===== config.mk =====
export PLATFORM = ihp-sg13g2
export DESIGN_NAME = uart_tx_flat
export DESIGN_NICKNAME = d
export VERILOG_FILES = /design/src/rtl/uart_tx_if.sv /design/src/rtl/uart_tx.sv /design/src/flat_wrapper.sv
export SDC_FILE = /design/constraint.sdc
export NUM_CORES = 1
export LEC_CHECK = 0
export ABC_AREA = 1
export BUFFER_PORTS_ARGS = -buffer_cell sg13g2_buf_1
export CAP_MARGIN = 20
export CORE_MARGIN = 25
export CORE_UTILIZATION = 46
export DETAILED_ROUTE_END_ITERATION = 8
export HOLD_SLACK_MARGIN = 0.08
export PLACE_DENSITY_LB_ADDON = 0.12
export SYNTH_ARGS = -nofsm -noshare
export SYNTH_HDL_FRONTEND = slang
export SYNTH_SLANG_ARGS = --single-unit

===== constraint.sdc =====
create_clock -name clk -period 1.2 [get_ports clk]
set_input_delay 0.24 -clock clk [delete_from_list [all_inputs] [get_ports clk]]
set_output_delay 0.24 -clock clk [all_outputs]
set_load 0.01 [all_outputs]

===== src/rtl/uart_tx_if.sv =====
// Byte-in handshake and serial-out bundle between a producer and uart_tx.
interface uart_tx_if;
   logic [7:0] i_data;
   logic       i_start;
   logic       o_ready;
   logic       o_done;
   logic       tx;

   // Producer side: drives the byte request, observes status and line
   modport master (
      output i_data,
      output i_start,
      input  o_ready,
      input  o_done,
      input  tx
   );

   // Transmitter side
   modport slave (
      input  i_data,
      input  i_start,
      output o_ready,
      output o_done,
      output tx
   );
endinterface


===== src/rtl/uart_tx.sv =====
// UART transmitter: 8 data bits LSB first, optional parity, 1 or 2 stop bits,
// internal baud counter. All outputs are registered from the next state so
// they change on the same edge as the state they describe.
module uart_tx #(
   parameter int unsigned BAUD      = 104,
   parameter int unsigned PARITY    = 0,
   parameter int unsigned STOP_BITS = 1
) (
   input  logic     clk,
   input  logic     rst,
   uart_tx_if.slave bus
);

   localparam int unsigned      CNT_W     = (BAUD > 1) ? $clog2(BAUD) : 1;
   localparam logic [CNT_W-1:0] CNT_LAST  = CNT_W'(BAUD - 1);
   localparam logic [2:0]       STOP_LAST = 3'(STOP_BITS - 1);

   typedef enum logic [2:0] {
      S_IDLE,
      S_START,
      S_DATA,
      S_PARITY,
      S_STOP
   } state_t;

   state_t           state_q, state_n;
   logic [CNT_W-1:0] cnt_q, cnt_n;
   logic [2:0]       bit_q, bit_n;
   logic [7:0]       shreg_q, shreg_n;
   logic             par_q, par_n;
   logic             tx_q, tx_n;
   logic             ready_q, ready_n;
   logic             done_q, done_n;
   logic             accept_c;
   logic             bit_end_c;

   assign accept_c  = bus.i_start && ready_q;
   assign bit_end_c = (cnt_q == CNT_LAST);

   // Next-state, datapath and registered-output values
   always_comb begin
      state_n = state_q;
      cnt_n   = cnt_q + CNT_W'(1);
      bit_n   = bit_q;
      shreg_n = shreg_q;
      par_n   = par_q;

      case (state_q)
         S_IDLE: begin
            cnt_n = '0;
            bit_n = '0;
            if (accept_c) begin
               state_n = S_START;
               shreg_n = bus.i_data;
               par_n   = (^bus.i_data) ^ (PARITY == 2);
            end
         end
         S_START: begin
            if (bit_end_c) begin
               cnt_n   = '0;
               state_n = S_DATA;
            end
         end
         S_DATA: begin
            if (bit_end_c) begin
               cnt_n   = '0;
               shreg_n = {1'b0, shreg_q[7:1]};
               if (bit_q == 3'd7) begin
                  bit_n   = '0;
                  state_n = (PARITY != 0) ? S_PARITY : S_STOP;
               end else begin
                  bit_n = bit_q + 3'd1;
               end
            end
         end
         S_PARITY: begin
            if (bit_end_c) begin
               cnt_n   = '0;
               state_n = S_STOP;
            end
         end
         S_STOP: begin
            if (bit_end_c) begin
               cnt_n = '0;
               if (bit_q == STOP_LAST) begin
                  bit_n   = '0;
                  state_n = S_IDLE;
               end else begin
                  bit_n = bit_q + 3'd1;
               end
            end
         end
         default: begin
            cnt_n   = '0;
            bit_n   = '0;
            state_n = S_IDLE;
         end
      endcase

      case (state_n)
         S_START:  tx_n = 1'b0;
         S_DATA:   tx_n = shreg_n[0];
         S_PARITY: tx_n = par_n;
         default:  tx_n = 1'b1;
      endcase

      ready_n = (state_n == S_IDLE);
      done_n  = (state_q == S_STOP) && (state_n == S_IDLE);
   end

   // State and output registers with synchronous reset
   always_ff @(posedge clk) begin
      if (rst) begin
         state_q <= S_IDLE;
         cnt_q   <= '0;
         bit_q   <= '0;
         shreg_q <= '0;
         par_q   <= 1'b0;
         tx_q    <= 1'b1;
         ready_q <= 1'b1;
         done_q  <= 1'b0;
      end else begin
         state_q <= state_n;
         cnt_q   <= cnt_n;
         bit_q   <= bit_n;
         shreg_q <= shreg_n;
         par_q   <= par_n;
         tx_q    <= tx_n;
         ready_q <= ready_n;
         done_q  <= done_n;
      end
   end

   assign bus.tx      = tx_q;
   assign bus.o_ready = ready_q;
   assign bus.o_done  = done_q;

endmodule


===== src/flat_wrapper.sv =====
// flat-port wrapper written by rule: the top's interface ports become plain ports
module uart_tx_flat 
#(
   parameter int unsigned BAUD      = 104,
   parameter int unsigned PARITY    = 0,
   parameter int unsigned STOP_BITS = 1
)
  (clk, rst, bus_i_data, bus_i_start, bus_o_ready, bus_o_done, bus_tx);
  uart_tx_if bus_i ();
  input  logic clk;
  input  logic rst;
  input wire logic [$bits(bus_i.i_data)-1:0] bus_i_data;
  input wire logic [$bits(bus_i.i_start)-1:0] bus_i_start;
  output wire logic [$bits(bus_i.o_ready)-1:0] bus_o_ready;
  output wire logic [$bits(bus_i.o_done)-1:0] bus_o_done;
  output wire logic [$bits(bus_i.tx)-1:0] bus_tx;
  assign bus_i.i_data = bus_i_data;
  assign bus_i.i_start = bus_i_start;
  assign bus_o_ready = bus_i.o_ready;
  assign bus_o_done = bus_i.o_done;
  assign bus_tx = bus_i.tx;
  uart_tx #(.BAUD(BAUD), .PARITY(PARITY), .STOP_BITS(STOP_BITS)) u_core (.clk(clk), .rst(rst), .bus(bus_i));
endmodule

===== ihp-sg13g2_excerpts/config.mk =====
# Excerpt of ihp-sg13g2/config.mk
# A value set with ?= is a default, which the design's own settings replace.
export DONT_USE_CELLS += \
sg13g2_lgcp_1 \
sg13g2_sighold \
sg13g2_slgcp_1 \
sg13g2_dfrbp_2
export IO_PLACER_V ?= Metal2
export IO_PLACER_H ?= Metal3
export CORE_MARGIN ?= 17.5
export PLACE_DENSITY ?= 0.65
export MIN_ROUTING_LAYER    ?= Metal2
export MAX_ROUTING_LAYER    ?= Metal5

===== ihp-sg13g2_excerpts/tech.lef =====
# Excerpt of ihp-sg13g2/lef/sg13g2_tech.lef
LAYER Metal1
  TYPE ROUTING ;
  DIRECTION HORIZONTAL ;
  PITCH 0.42 ;
  WIDTH 0.16 ;
END Metal1
LAYER Metal2
  TYPE ROUTING ;
  DIRECTION VERTICAL ;
  PITCH 0.48 ;
  WIDTH 0.20 ;
END Metal2
LAYER Metal3
  TYPE ROUTING ;
  DIRECTION HORIZONTAL ;
  PITCH 0.42 ;
  WIDTH 0.20 ;
END Metal3
LAYER Metal4
  TYPE ROUTING ;
  DIRECTION VERTICAL ;
  PITCH 0.48 ;
  WIDTH 0.20 ;
END Metal4
LAYER Metal5
  TYPE ROUTING ;
  DIRECTION HORIZONTAL ;
  PITCH 0.42 ;
  WIDTH 0.20 ;
END Metal5
# Excerpt of ihp-sg13g2/lef/sg13g2_stdcell.lef
SITE CoreSite
  CLASS CORE ;
  SIZE 0.48 BY 3.78 ;
END CoreSite

===== ihp-sg13g2_excerpts/setRC.tcl =====
# Excerpt of ihp-sg13g2/setRC.tcl
# kohm/um and pF/um, for estimates until the routed wires are extracted.
set_layer_rc -layer Metal2 -resistance 2.53519E-03 -capacitance 1.69121E-04
set_layer_rc -layer Metal3 -resistance 1.54329E-03 -capacitance 1.82832E-04
set_layer_rc -layer Metal4 -resistance 6.31424E-04 -capacitance 1.66454E-04
set_layer_rc -layer Metal5 -resistance 6.84051E-04 -capacitance 8.57431E-05
set_wire_rc -signal -resistance 2.07259E-03 -capacitance 1.73072E-04
set_wire_rc -clock -resistance 2.48603E-03 -capacitance 1.44812E-04

===== ihp-sg13g2_excerpts/cells.lib =====
/* An excerpt, not the whole library; the values are those that the flow read. It holds, for a
   selection of cell families, the type with the most instances after synthesis of run 1. It also
   covers part of the worst setup path after synthesis of run 1. Delay tables are given for some
   arcs of that path, cut to the rows and columns near its slews and loads. Other cells, attributes
   and tables are omitted. */
/* ihp-sg13g2/lib/sg13g2_stdcell_typ_1p20V_25C.lib */
library (sg13g2_stdcell_typ_1p20V_25C) {
  delay_model : table_lookup;
  capacitive_load_unit (1,pf);
  leakage_power_unit : "1pW";
  time_unit : "1ns";
  voltage_unit : "1V";
  input_threshold_pct_fall : 50;
  input_threshold_pct_rise : 50;
  nom_temperature : 25;
  nom_voltage : 1.2;
  output_threshold_pct_fall : 50;
  output_threshold_pct_rise : 50;
  slew_lower_threshold_pct_fall : 20;
  slew_lower_threshold_pct_rise : 20;
  slew_upper_threshold_pct_fall : 80;
  slew_upper_threshold_pct_rise : 80;
  operating_conditions (sg13g2_stdcell_typ_1p20V_25C) {
    process : 1;
    temperature : 25;
    voltage : 1.2;
  }
  lu_table_template (TIMING_DELAY_7x7ds1) {
    variable_1 : input_net_transition;
    variable_2 : total_output_net_capacitance;
  }
  cell (sg13g2_a21oi_2) {
    area : 14.5152;
    pin (Y) {
      direction : "output";
      function : "!((A1*A2)+B1)";
      timing () {
        related_pin : "A1";
        timing_sense : negative_unate;
        timing_type : combinational;
        cell_fall (TIMING_DELAY_7x7ds1) {
          index_1 ("0.0966, 0.174");
          index_2 ("0.001, 0.0468, 0.078");
          values ( \
            "0.0637239, 0.17566, 0.240317", \
            "0.0806653, 0.212489, 0.280869" \
          );
        }
      }
    }
    pin (A1) {
      direction : "input";
      capacitance : 0.00581304;
      rise_capacitance : 0.00575811;
      fall_capacitance : 0.00586796;
    }
    pin (A2) {
      direction : "input";
      capacitance : 0.00608028;
      rise_capacitance : 0.00617136;
      fall_capacitance : 0.0059892;
    }
    pin (B1) {
      direction : "input";
      capacitance : 0.00564011;
      rise_capacitance : 0.00578165;
      fall_capacitance : 0.00549856;
    }
  }
  cell (sg13g2_dfrbpq_1) {
    area : 48.9888;
    cell_leakage_power : 510.516;
    pin (Q) {
      direction : "output";
      function : "IQ";
      timing () {
        related_pin : "CLK";
        timing_sense : non_unate;
        timing_type : rising_edge;
        cell_rise (TIMING_DELAY_7x7ds1) {
          index_1 ("0.0186, 0.0966, 0.174");
          index_2 ("0.001, 0.0234");
          values ( \
            "0.156312, 0.221556", \
            "0.193883, 0.259702", \
            "0.219552, 0.28525" \
          );
        }
      }
    }
    pin (CLK) {
      direction : "input";
      capacitance : 0.00276968;
      rise_capacitance : 0.00296935;
      fall_capacitance : 0.00253673;
    }
    pin (D) {
      direction : "input";
      capacitance : 0.00141962;
      rise_capacitance : 0.00140953;
      fall_capacitance : 0.00142972;
    }
    pin (RESET_B) {
      direction : "input";
      capacitance : 0.00508666;
      rise_capacitance : 0.00509659;
      fall_capacitance : 0.00507838;
    }
    ff (IQ,IQN) {
      clear : "RESET_B'";
      clocked_on : "CLK";
      next_state : "D";
    }
  }
  cell (sg13g2_nand2_1) {
    area : 7.2576;
    cell_leakage_power : 81.2456;
    pin (Y) {
      direction : "output";
      function : "!(A*B)";
    }
    pin (A) {
      direction : "input";
      capacitance : 0.00288593;
      rise_capacitance : 0.00292764;
      fall_capacitance : 0.00284422;
    }
    pin (B) {
      direction : "input";
      capacitance : 0.00297812;
      rise_capacitance : 0.00309603;
      fall_capacitance : 0.0028602;
    }
  }
  cell (sg13g2_nand2_2) {
    area : 10.8864;
    pin (Y) {
      direction : "output";
      function : "!(A*B)";
      timing () {
        related_pin : "A";
        timing_sense : negative_unate;
        timing_type : combinational;
        cell_rise (TIMING_DELAY_7x7ds1) {
          index_1 ("0.0186, 0.0966, 0.174");
          index_2 ("0.001, 0.0468");
          values ( \
            "0.0204448, 0.0866931", \
            "0.0389719, 0.129352", \
            "0.0479238, 0.162963" \
          );
        }
      }
      timing () {
        related_pin : "B";
        timing_sense : negative_unate;
        timing_type : combinational;
        cell_fall (TIMING_DELAY_7x7ds1) {
          index_1 ("0.0186, 0.0966, 0.174");
          index_2 ("0.001, 0.0468, 0.078");
          values ( \
            "0.0335398, 0.133185, 0.199677", \
            "0.0573555, 0.170153, 0.237361", \
            "0.0707263, 0.201703, 0.271956" \
          );
        }
      }
    }
    pin (A) {
      direction : "input";
      capacitance : 0.00559162;
      rise_capacitance : 0.00568422;
      fall_capacitance : 0.00549903;
    }
    pin (B) {
      direction : "input";
      capacitance : 0.00571313;
      rise_capacitance : 0.00595231;
      fall_capacitance : 0.00547395;
    }
  }
  cell (sg13g2_nand3_1) {
    area : 9.072;
    pin (Y) {
      direction : "output";
      function : "!(A*B*C)";
      timing () {
        related_pin : "C";
        timing_sense : negative_unate;
        timing_type : combinational;
        cell_rise (TIMING_DELAY_7x7ds1) {
          index_1 ("0.0186, 0.0966, 0.174");
          index_2 ("0.001, 0.0234");
          values ( \
            "0.0313866, 0.0958941", \
            "0.0617536, 0.139592", \
            "0.0792797, 0.175198" \
          );
        }
      }
    }
    pin (A) {
      direction : "input";
      capacitance : 0.00287977;
      rise_capacitance : 0.00291574;
      fall_capacitance : 0.0028438;
    }
    pin (B) {
      direction : "input";
      capacitance : 0.00300949;
      rise_capacitance : 0.00311491;
      fall_capacitance : 0.00290407;
    }
    pin (C) {
      direction : "input";
      capacitance : 0.00297917;
      rise_capacitance : 0.00310025;
      fall_capacitance : 0.00285809;
    }
  }
  cell (sg13g2_nor2_1) {
    area : 7.2576;
    cell_leakage_power : 82.9235;
    pin (Y) {
      direction : "output";
      function : "!(A+B)";
    }
    pin (A) {
      direction : "input";
      capacitance : 0.00304068;
      rise_capacitance : 0.00301218;
      fall_capacitance : 0.00306918;
    }
    pin (B) {
      direction : "input";
      capacitance : 0.00291906;
      rise_capacitance : 0.00299277;
      fall_capacitance : 0.00284534;
    }
  }
  cell (sg13g2_nor2_2) {
    area : 10.8864;
    pin (Y) {
      direction : "output";
      function : "!(A+B)";
      timing () {
        related_pin : "B";
        timing_sense : negative_unate;
        timing_type : combinational;
        cell_rise (TIMING_DELAY_7x7ds1) {
          index_1 ("0.0966, 0.174, 0.3294");
          index_2 ("0.0234, 0.039");
          values ( \
            "0.133242, 0.179925", \
            "0.161613, 0.212425", \
            "0.204997, 0.266687" \
          );
        }
      }
    }
    pin (A) {
      direction : "input";
      capacitance : 0.00580332;
      rise_capacitance : 0.0057576;
      fall_capacitance : 0.00584904;
    }
    pin (B) {
      direction : "input";
      capacitance : 0.00560432;
      rise_capacitance : 0.00575112;
      fall_capacitance : 0.00545751;
    }
  }
  cell (sg13g2_nor3_2) {
    area : 16.3296;
    pin (Y) {
      direction : "output";
      function : "!(A+B+C)";
      timing () {
        related_pin : "C";
        timing_sense : negative_unate;
        timing_type : combinational;
        cell_rise (TIMING_DELAY_7x7ds1) {
          index_1 ("0.0186, 0.0966");
          index_2 ("0.001, 0.0468");
          values ( \
            "0.0462979, 0.253526", \
            "0.0695274, 0.282839" \
          );
        }
      }
    }
    pin (A) {
      direction : "input";
      capacitance : 0.00575969;
      rise_capacitance : 0.00569391;
      fall_capacitance : 0.00582547;
    }
    pin (B) {
      direction : "input";
      capacitance : 0.0057518;
      rise_capacitance : 0.00575015;
      fall_capacitance : 0.00575344;
    }
    pin (C) {
      direction : "input";
      capacitance : 0.00557185;
      rise_capacitance : 0.00574315;
      fall_capacitance : 0.00540054;
    }
  }
}

# [Word level (Yosys, flattened, before mapping)]
# Index checks and enable logic that the tools add are counted.
[totals] register_bits=25 latch_bits=0 ram_bits=0 romBits=0 inputBits=11 word_cells=56 mem_count=0
[classes] add_sub_neg=2 mul=0 div_mod_pow=0 order_cmp=0 eq_ne=12 n_shift=0 n_mux=19 bitwise_logic=2 n_reduce_logical=12
[ops] operator="$mux 3" count=11
[ops] operator="$mux 8" count=2
[ops] operator="$pmux 8 s2" count=1
[ops] operator="$pmux 3 s5" count=1
[ops] operator="$eq 3x2->1 const B" count=4
[ops] operator="$logic_not 3->1" count=3
[ops] operator="$pmux 3 s3" count=1
[ops] operator="$reduce_xor 8->1" count=1
[ops] operator="$add 7x1->7 const B" count=1
[ops] operator="$eq 7x7->1 const B" count=1
[ops] operator="$eq 3x1->1 const B" count=2
[ops] operator="$eq 3x3->1 const B" count=2
[ops] operator="$ne 2x1->1 const B" count=3
[ops] operator="$reduce_and 3->1" count=2
[ops] operator="$reduce_or 4->1" count=1
[ops] operator="$add 3x1->3 const B" count=1
[ops] operator="$pmux 1 s3" count=1
[ops] operator="$reduce_or 3->1" count=1
[ops] operator="$logic_and 1x1->1" count=2
[ops] operator="$mux 1" count=2
[ops] operator="$not 1->1" count=2
[ops] operator="$reduce_bool 2->1" count=1
[ops] operator="$reduce_or 2->1" count=1

# [Longest topological paths before layout]
# Gate-level depths: netlist of run 1.
[logic_depth] ltp_word=6 depth_mapped=8 mapped_depth_nobuf=8

# [Worst setup path before layout of run 1]
# OpenSTA, ideal clock, no wires.
[synth_timing] kind="register to register" from="reg u_core.cnt_q[0]" to="reg u_core.tx_q (netlist: u_core.bus.tx)" setup_ps=118 arrival_ps=858 t_required_ps=1082 path_slack_ps=224 path_stages_with_launch=9 n_path_buf=0 synth_period_minus_slack_ps=976 path_cell_list="dfrbpq_1 -> nand2_2 -> nor3_2 -> nand2_2 -> nor2_2 -> a21oi_2 -> nand2_2 -> nand2_2 -> nand3_1"
[synth_between] elab_chain_len=5 elab_cells_between_ends=12
[synth_lines] item="start, declared" line="uart_tx.sv:27" source="logic [CNT_W-1:0] cnt_q, cnt_n;"
[synth_lines] item="start signal, assigned" line="uart_tx.sv:124" source="cnt_q <= cnt_n;"
[synth_lines] item="$eq 7x7->1 *" line="uart_tx.sv:38" source="assign bit_end_c = (cnt_q == CNT_LAST);"
[synth_lines] item="$mux 3 (on tied branches)"
[synth_lines] item="$pmux 3 s5" line="uart_tx.sv:48" source="case (state_q)"
[synth_lines] item="$eq 3x2->1 / $eq 3x1->1 (equally long branches)" line="uart_tx.sv:100" source="case (state_n)"
[synth_lines] item="$pmux 1 s3 *" line="uart_tx.sv:100"
[synth_lines] item="end signal, assigned" line="uart_tx.sv:128" source="tx_q <= tx_n;"
[synth_lines] item="end, declared" line="uart_tx.sv:31" source="logic tx_q, tx_n;"
# Mark *: on every way between the ends. The rest lies on a longest branch, timed or not. The select of a mux whose other input is x is not followed.
# A chain may end at the register's enable or synchronous reset.

# [Final worst setup path of run 1]
[layout_timing] from="reg u_core.cnt_q[0]" to="reg u_core.shreg_q[6]"
[layout_between] elab_chain_len=3
[layout_lines] item="$eq 7x7->1" line="uart_tx.sv:38"
[layout_lines] item="$ne 2x1->1 (no source line)"
[layout_lines] item="$reduce_and 3->1 (no source line)"
[layout_lines] item="end signal, assigned" line="uart_tx.sv:126" source="shreg_q <= shreg_n;"
[layout_lines] item="end, declared" line="uart_tx.sv:29" source="logic [7:0] shreg_q, shreg_n;"
# No other way between the ends.

# [The excerpt's cells in the synthesized netlist of run 1]
[synth_cell_usage] lib_cell="dfrbpq_1" count=25 total_area_um2=1224.7
[synth_cell_usage] lib_cell="nand2_1" count=19 total_area_um2=137.9
[synth_cell_usage] lib_cell="nor2_1" count=18 total_area_um2=130.6
[synth_cell_usage] lib_cell="nand3_1" count=10 total_area_um2=90.7
[synth_cell_usage] lib_cell="nand2_2" count=6 total_area_um2=65.3
[synth_cell_usage] lib_cell="nor3_2" count=4 total_area_um2=65.3
[synth_cell_usage] lib_cell="a21oi_2" count=2 total_area_um2=29.0
[synth_cell_usage] lib_cell="nor2_2" count=2 total_area_um2=21.8
[synth_cell_usage] lib_cell="types not in the excerpt (15)" count=74 total_area_um2=669.2
[synth_cell_usage] lib_cell="all cells" count=160 total_area_um2=2434.7

# [Worst setup path after synthesis of run 1, arc by arc]
# OpenSTA, ideal clock, no wires.
[synth_path_start] kind="register to register" launch_clk_at_ns=0.0000
[synth_arcs] lib_cell="dfrbpq_1" arc="CLK -> Q" edges="rise -> rise" in_slew_ns=0.0000 fanout=3 output_load_pF=0.0120 arc_delay_ns=0.1792
[synth_arcs] lib_cell="nand2_2" arc="B -> Y" edges="rise -> fall" in_slew_ns=0.0592 fanout=4 output_load_pF=0.0142 arc_delay_ns=0.0767
[synth_arcs] lib_cell="nor3_2" arc="C -> Y" edges="fall -> rise" in_slew_ns=0.0582 fanout=5 output_load_pF=0.0173 arc_delay_ns=0.1331
[synth_arcs] lib_cell="nand2_2" arc="A -> Y" edges="rise -> fall" in_slew_ns=0.1469 fanout=5 output_load_pF=0.0252 arc_delay_ns=0.1287
[synth_arcs] lib_cell="nor2_2" arc="B -> Y" edges="fall -> rise" in_slew_ns=0.1040 fanout=7 output_load_pF=0.0242 arc_delay_ns=0.1384
[synth_arcs] lib_cell="a21oi_2" arc="A1 -> Y" edges="rise -> fall" in_slew_ns=0.1249 fanout=2 output_load_pF=0.0085 arc_delay_ns=0.0896
[synth_arcs] lib_cell="nand2_2" arc="A -> Y" edges="fall -> rise" in_slew_ns=0.0618 fanout=1 output_load_pF=0.0057 arc_delay_ns=0.0388
[synth_arcs] lib_cell="nand2_2" arc="A -> Y" edges="rise -> fall" in_slew_ns=0.0404 fanout=1 output_load_pF=0.0029 arc_delay_ns=0.0379
[synth_arcs] lib_cell="nand3_1" arc="C -> Y" edges="fall -> rise" in_slew_ns=0.0257 fanout=1 output_load_pF=0.0014 arc_delay_ns=0.0354
[synth_path_end] arrival_ns=0.8578 t_required_ns=1.0816 path_slack_ns=0.2239

==> flow_summary.toml, run 1 <==
[placement]
io_buffers = 13
dp.cells = 198
place_congestion = 0.459
dp_hpwl_mm = 2.98
postPlaceCellArea_um2 = 2710

[logic_synthesis]
ys_top_cells_by_area = "dfrbpq_1 50%, nand2_1 5.7%, nor2_1 5.4%"
ys_seq_elements = 25
ys_types = 23
syn_inst = 160
synth_top_area_share = 0.503
ys_seq_area_frac = 0.503
yosys_warnings = 1
synth_commonest_cells = "25 x dfrbpq_1, 19 x nand2_1, 18 x inv_1, 18 x nor2_1, 14 x a21oi_1"
synth_most_common_cell = "dfrbpq_1"
syn_area_um2 = 2430
synthFlopType = "dfrbpq_1"
syn_area_per_cell_um2 = 15.2
yosysTopAreaCell = "dfrbpq_1"

[setup_path]
cp_slowest_cell = "dfrbpq_2"
startpoint_type = "register"
cp_common_cell = "nand2_2"
cp.required_ns = 1.27
arrival_ns = 1.19
worstPathMaxFanout = 7
path_class = "register to register"
endpoint_kind = "register"
path_cells = "nand2_2 > nor3_2 > nand2_2 > nor2_2 > buf_1 > a22oi_1 > a21oi_1"
critPathMaxStageDelay_ns = 0.20

[timing]
clock.fmax_mhz = 891
worst_pin_slew_ns = 0.180
hold_viol_final = 0
slew_headroom = 0.928
worst_clock_skew_ns = 0.00365
holdWs_ns = 0.274
drv_slew = 0
setup_viol = 0
drv_fanout = 0
layout_min_cycle_time_ns = 1.12
finalCritPeriodShare = 0.935

[clock_network]
root_buffer = "buf_4"
clk_pin_slew_ns = 0.05
htreeDepth = 2
clock_sinks = 25
cts_buffers = 5
cts_tree = "built"
ctsHoldBuffers = 0
cts.path.max_buffers = 2
clk_latency_ns = 0.19

[routing]
drt_iter0_markers = 41
vias = 1134
ant_nets = 0
post_drt_wl_per_cell_um = 17.9
viasPerCell = 5.15
wirelength_mm = 3.94
first_pass_iters = 4
drc_errors = 0

[finish]
diodes = 0
nNetsFinal = 230
fin_cells = 220
drive_above_1_share = 0.127
stdcell_area_um2 = 2910
area_growth_pct = 19.7

[floorplan]
row_count = 18
die-area_um2 = 15100
die_h_um = 123
dieWidth_um = 123
initial_core_util = 0.497
io_pins = 14
taps = 0
fp.coreArea_um2 = 4900

[global_routing]
grt_first_pass_wirelength_mm = 6.58
antenna_found_initial = 0
grt.overflow.total = 0
grt_usage = 0.0382
grt_max_degree = 9
first_global_vias = 1133

[pwr]
power.leakage_nw = 131
ir_drop_uv = 4850
powerDensity_nw_per_um2 = 571

[hold_path]
holdCritPathClass = "register to register"

[status]
status = "finished, final reports clean"

[run]
maxCapViolCount = 0
-- per-stage QoR --
step	utilization	setup WS, ns	TNS [ns]	power (mW)
CTS	0.571	0.0330	0	1.67
global placement	0.553	0.130	0	1.33
detailed placement	0.553	0.0497	0	1.33
floorplan	-	0.224	0	1.29
finish	0.595	0.0777	0	1.66
global route	0.595	-0.00521	-0.00521	1.73
-- critical path: cells and delay by family, from the launching register on --
family | cells | cell delay [ns]
AOI/OAI and AO/OA | 2 | 0.12
buffers and inverters | 1 | 0.11
and+or+nand+nor | 4 | 0.57
DFF | 1 | 0.20
-- power by group --
| part | switching [mW] | internal [mW] |
|---|---|---|
| logic | 0.0901 | 0.0557 |
| clock network | 0.176 | 0.161 |
| registers | 0.0122 | 1.17 |
| total | 0.278 | 1.38 |
-- timing repair --
action	in CTS	in global routing
gates resized for setup	0	5
setup buffers	0	14
setup endpoints to repair	0	14
-- routing by layer --
layer | up-vias | routed length (µm) | global-route usage
Metal1 | 638 | - | -
Metal2 | 480 | 2370 | 0.104
Metal3 | 16 | 1510 | 0.0548
Metal4 | 0 | 62 | 0
Metal5 | - | 0 | 0
-- layout make-up --
class,count,area [µm²]
Clock inverter,3,16.3
Multi-Input combinational cell,111,1080
Tie cell,25,181
Inverter,22,129
Clock buffer,5,72.6
Fill cell,290,1980
Sequential cell,25,1230
Timing Repair Buffer,29,210
-- flip-flops by register name, summed over array words and instances, names as in the netlist --
signal              count
u_core.bit_q            3
u_core.bus.o_done       1
u_core.bus.o_ready      1
u_core.bus.tx           1
u_core.cnt_q            7
u_core.par_q            1
u_core.shreg_q          8
u_core.state_q          3
-- logic make-up (layout without fill, tap and decap cells) --
group | Yosys count | in the layout | synth area share
AO/OA/AOI/OAI | 27 | 27 | 0.110
buffers and inverters | 23 | 59 | 0.0551
flip-flops | 25 | 25 | 0.503
AND/OR/NAND/NOR | 74 | 74 | 0.269
other | 1 | 25 | 0.00298
XOR/XNOR | 10 | 10 | 0.0596
-- final timing paths --
| check | start | to | slack (ns) | depth (start not counted) |
|---|---|---|---|---|
| min | u_core.cnt_q[0] | u_core.cnt_q[0] | 0.27 | 1 |
| min reg2reg | u_core.cnt_q[0] | u_core.cnt_q[0] | 0.27 | 1 |
| max | u_core.cnt_q[0] | u_core.shreg_q[6] | 0.08 | 7 |
| max reg2reg | u_core.cnt_q[0] | u_core.shreg_q[6] | 0.08 | 7 |
-- cells in the final DEF (no fill, tap or decap), drive strengths merged, types with 3 or more instances in the layout --
master	n
xnor2	6
a22oi	7
nand3	10
dfrbpq	25
nor2	20
nand2b	3
o21ai	4
inv	25
xor2	4
buf	34
nand2	25
nor3	10
a21oi	16
tiehi	25
Power figures use the tool's default switching activity.
==> run 2: changes to the inputs <==
--- a/config.mk
+++ b/config.mk
@@ -12,7 +12,7 @@
 export CORE_UTILIZATION = 46
 export DETAILED_ROUTE_END_ITERATION = 8
 export HOLD_SLACK_MARGIN = 0.08
-export PLACE_DENSITY_LB_ADDON = 0.12
+export PLACE_DENSITY = 0.75
 export SYNTH_ARGS = -nofsm -noshare
 export SYNTH_HDL_FRONTEND = slang
 export SYNTH_SLANG_ARGS = --single-unit
==> run 2 against run 1 <==
First-iteration DRC count is 76% higher; worst hold slack better by 0.012 ns; power is 0.13% lower; critical path type unchanged; final area is 3.1% lower; via count is 0.44% higher; critical path depth is 1 higher; non-clock buffer count is 11 lower; routed wire length is 4.4% lower; highest routed layer unchanged; clock power hardly changed; sequential cell count stayed put; fmax is 3.4% lower; sequential power hardly changed.
==> flow_summary.toml, run 2 (same netlist as run 1, synthesis figures left out) <==
[status]
status = "finished, final reports clean"

[finish]
fill_cells = 282
diodes = 0
area_growth_pct = 16.0
regMostFlops = "u_core.shreg_q"
reg_top3 = "u_core.shreg_q x8, u_core.cnt_q x7"
drive_above_1_share = 0.115
layout_common_cells = "25 x dfrbpq_1, 25 x tiehi, 21 x inv_1, 19 x nand2_1, 18 x buf_1"
largest_register_ffs = 8
fin_cells = 209
stdcell_area_um2 = 2830
utilization = 0.577
nNetsFinal = 219

[pwr]
p_comb_frac = 0.085
powerDensity_nw_per_um2 = 588
power.total_mw = 1.66
swShare = 0.168
seqPwrFrac = 0.709
p_switching_uw = 279
power.leakage_nw = 138
power.internal_mw = 1.38
ir_drop_uv = 5260
clkPwrFrac = 0.205

[setup_path]
rr_endpoint = "u_core.bus.tx"
r2r_cells = 8
startpoint_type = "register"
worstPathMaxFanout = 7
r2r-start = "u_core.cnt_q[0]"
path_class = "register to register"
r2r_setup_slack_ns = 0.04
cp.required_ns = 1.28
endpoint_kind = "register"
arrival_ns = 1.24

[clock_network]
clk_latency_ns = 0.19
cts_tree = "built"
cts.path.max_buffers = 2
clock_sinks = 25
clk_pin_slew_ns = 0.05
root_buffer = "buf_4"
htreeDepth = 2
ctsHoldBuffers = 0
cts_buffers = 5

[placement]
postPlaceCellArea_um2 = 2720
io_buffers = 13
place_congestion = 0.474
dp_hpwl_mm = 3.03
dp.cells = 199

[timing]
finalSetupTns_ns = 0
setup_viol = 0
clock.fmax_mhz = 860
rsz0062_at_grt = "true"
hold_viol_final = 0
drv_slew = 0
drv_fanout = 0
worst_clock_skew_ns = 0.00199
layout_min_cycle_time_ns = 1.16
finalCritPeriodShare = 0.969
slew_headroom = 0.931
worst_pin_slew_ns = 0.173

[floorplan]
fp.coreArea_um2 = 4900
dieWidth_um = 123
initial_core_util = 0.497
row_count = 18
taps = 0
die_h_um = 123
die-area_um2 = 15100
io_pins = 14

[hold_path]
hp-start = "u_core.cnt_q[0]"
holdCritPathClass = "register to register"
hold_depth = 1
whs_endpoint = "u_core.cnt_q[0]"

[routing]
wirelength_mm = 3.77
post_drt_wl_per_cell_um = 18.0
drc_errors = 0
first_pass_iters = 4
viasPerCell = 5.45
vias = 1139
drt_iter0_markers = 72
ant_nets = 0

[global_routing]
grt_usage = 0.0363
antenna_found_initial = 0
grt.overflow.total = 0
grt_first_pass_wirelength_mm = 6.35
first_global_vias = 1117
grt_max_degree = 9

[run]
maxCapViolCount = 0
## run 2: final cells by class
cell class,instances,area [µm²],area share
clock buffer,5,72.6,0.0257
multi-input combinational,111,1070,0.380
inverter,22,127,0.0450
sequential,25,1220,0.434
tie,25,181,0.0642
timing repair buffer,18,131,0.0462
clock inverter,3,16.3,0.00578
## run 2: critical path, stage by stage (launching register included)
cell and delay, ns:
dfrbpq_1 0.21, nand2_2 0.09, nor3_2 0.17, nand2_2 0.16, nor2_2 0.19, a21oi_2 0.11
nand2_2 0.04, nand2_2 0.04, nand3_1 0.04
## run 2: per-stage QoR
stage / hold WS, ns / worst slack (ns)
floorplan: 0.258 / 0.224
global route: 0.293 / -0.0251
global placement: 0.269 / 0.140
finish: 0.286 / 0.0377
CTS: 0.286 / 0.0805
detailed placement: 0.276 / 0.0915
## run 2: per-layer routing
metal / share of wire / track usage / wire (µm) / vias up
Metal1: - / - / - / 613
Metal2: 0.53 / 0.0946 / 2010 / 494
Metal3: 0.42 / 0.0553 / 1590 / 32
Metal4: 0.045 / 0 / 168 / 0
Metal5: 0 / 0 / 0 / -
## run 2: how the worst max path moves through the flow
| stage | to | cells past startpoint | from | slack (ns) |
|---|---|---|---|---|
| after detailed placement | u_core.bus.tx | 8 | u_core.cnt_q[0] | 0.09 |
| final | u_core.bus.tx | 8 | u_core.cnt_q[0] | 0.04 |
| after global routing | u_core.bus.tx | 8 | u_core.cnt_q[0] | -0.03 |
| after global placement | u_core.bus.tx | 8 | u_core.cnt_q[0] | 0.14 |
| after floorplan | u_core.bus.tx | 8 | u_core.cnt_q[0] | 0.22 |
| after CTS | u_core.bus.tx | 8 | u_core.cnt_q[0] | 0.08 |
## run 2: power by group through the flow
| stage | clock network (mW) | logic [mW] | registers, mW |
|---|---|---|---|
| after CTS | 0.352 | 0.140 | 1.18 |
| final | 0.341 | 0.142 | 1.18 |
| after global placement | 0 | 0.136 | 1.19 |
| after global routing | 0.384 | 0.160 | 1.18 |
| after floorplan | 0 | 0.0992 | 1.19 |
| after detailed placement | 0 | 0.139 | 1.19 |
## run 2: timing repair
action | 4_1_cts | 5_1_grt
gates resized for setup | 0 | 1
setup buffers | 0 | 2
endpoints found under the setup margin | 0 | 6
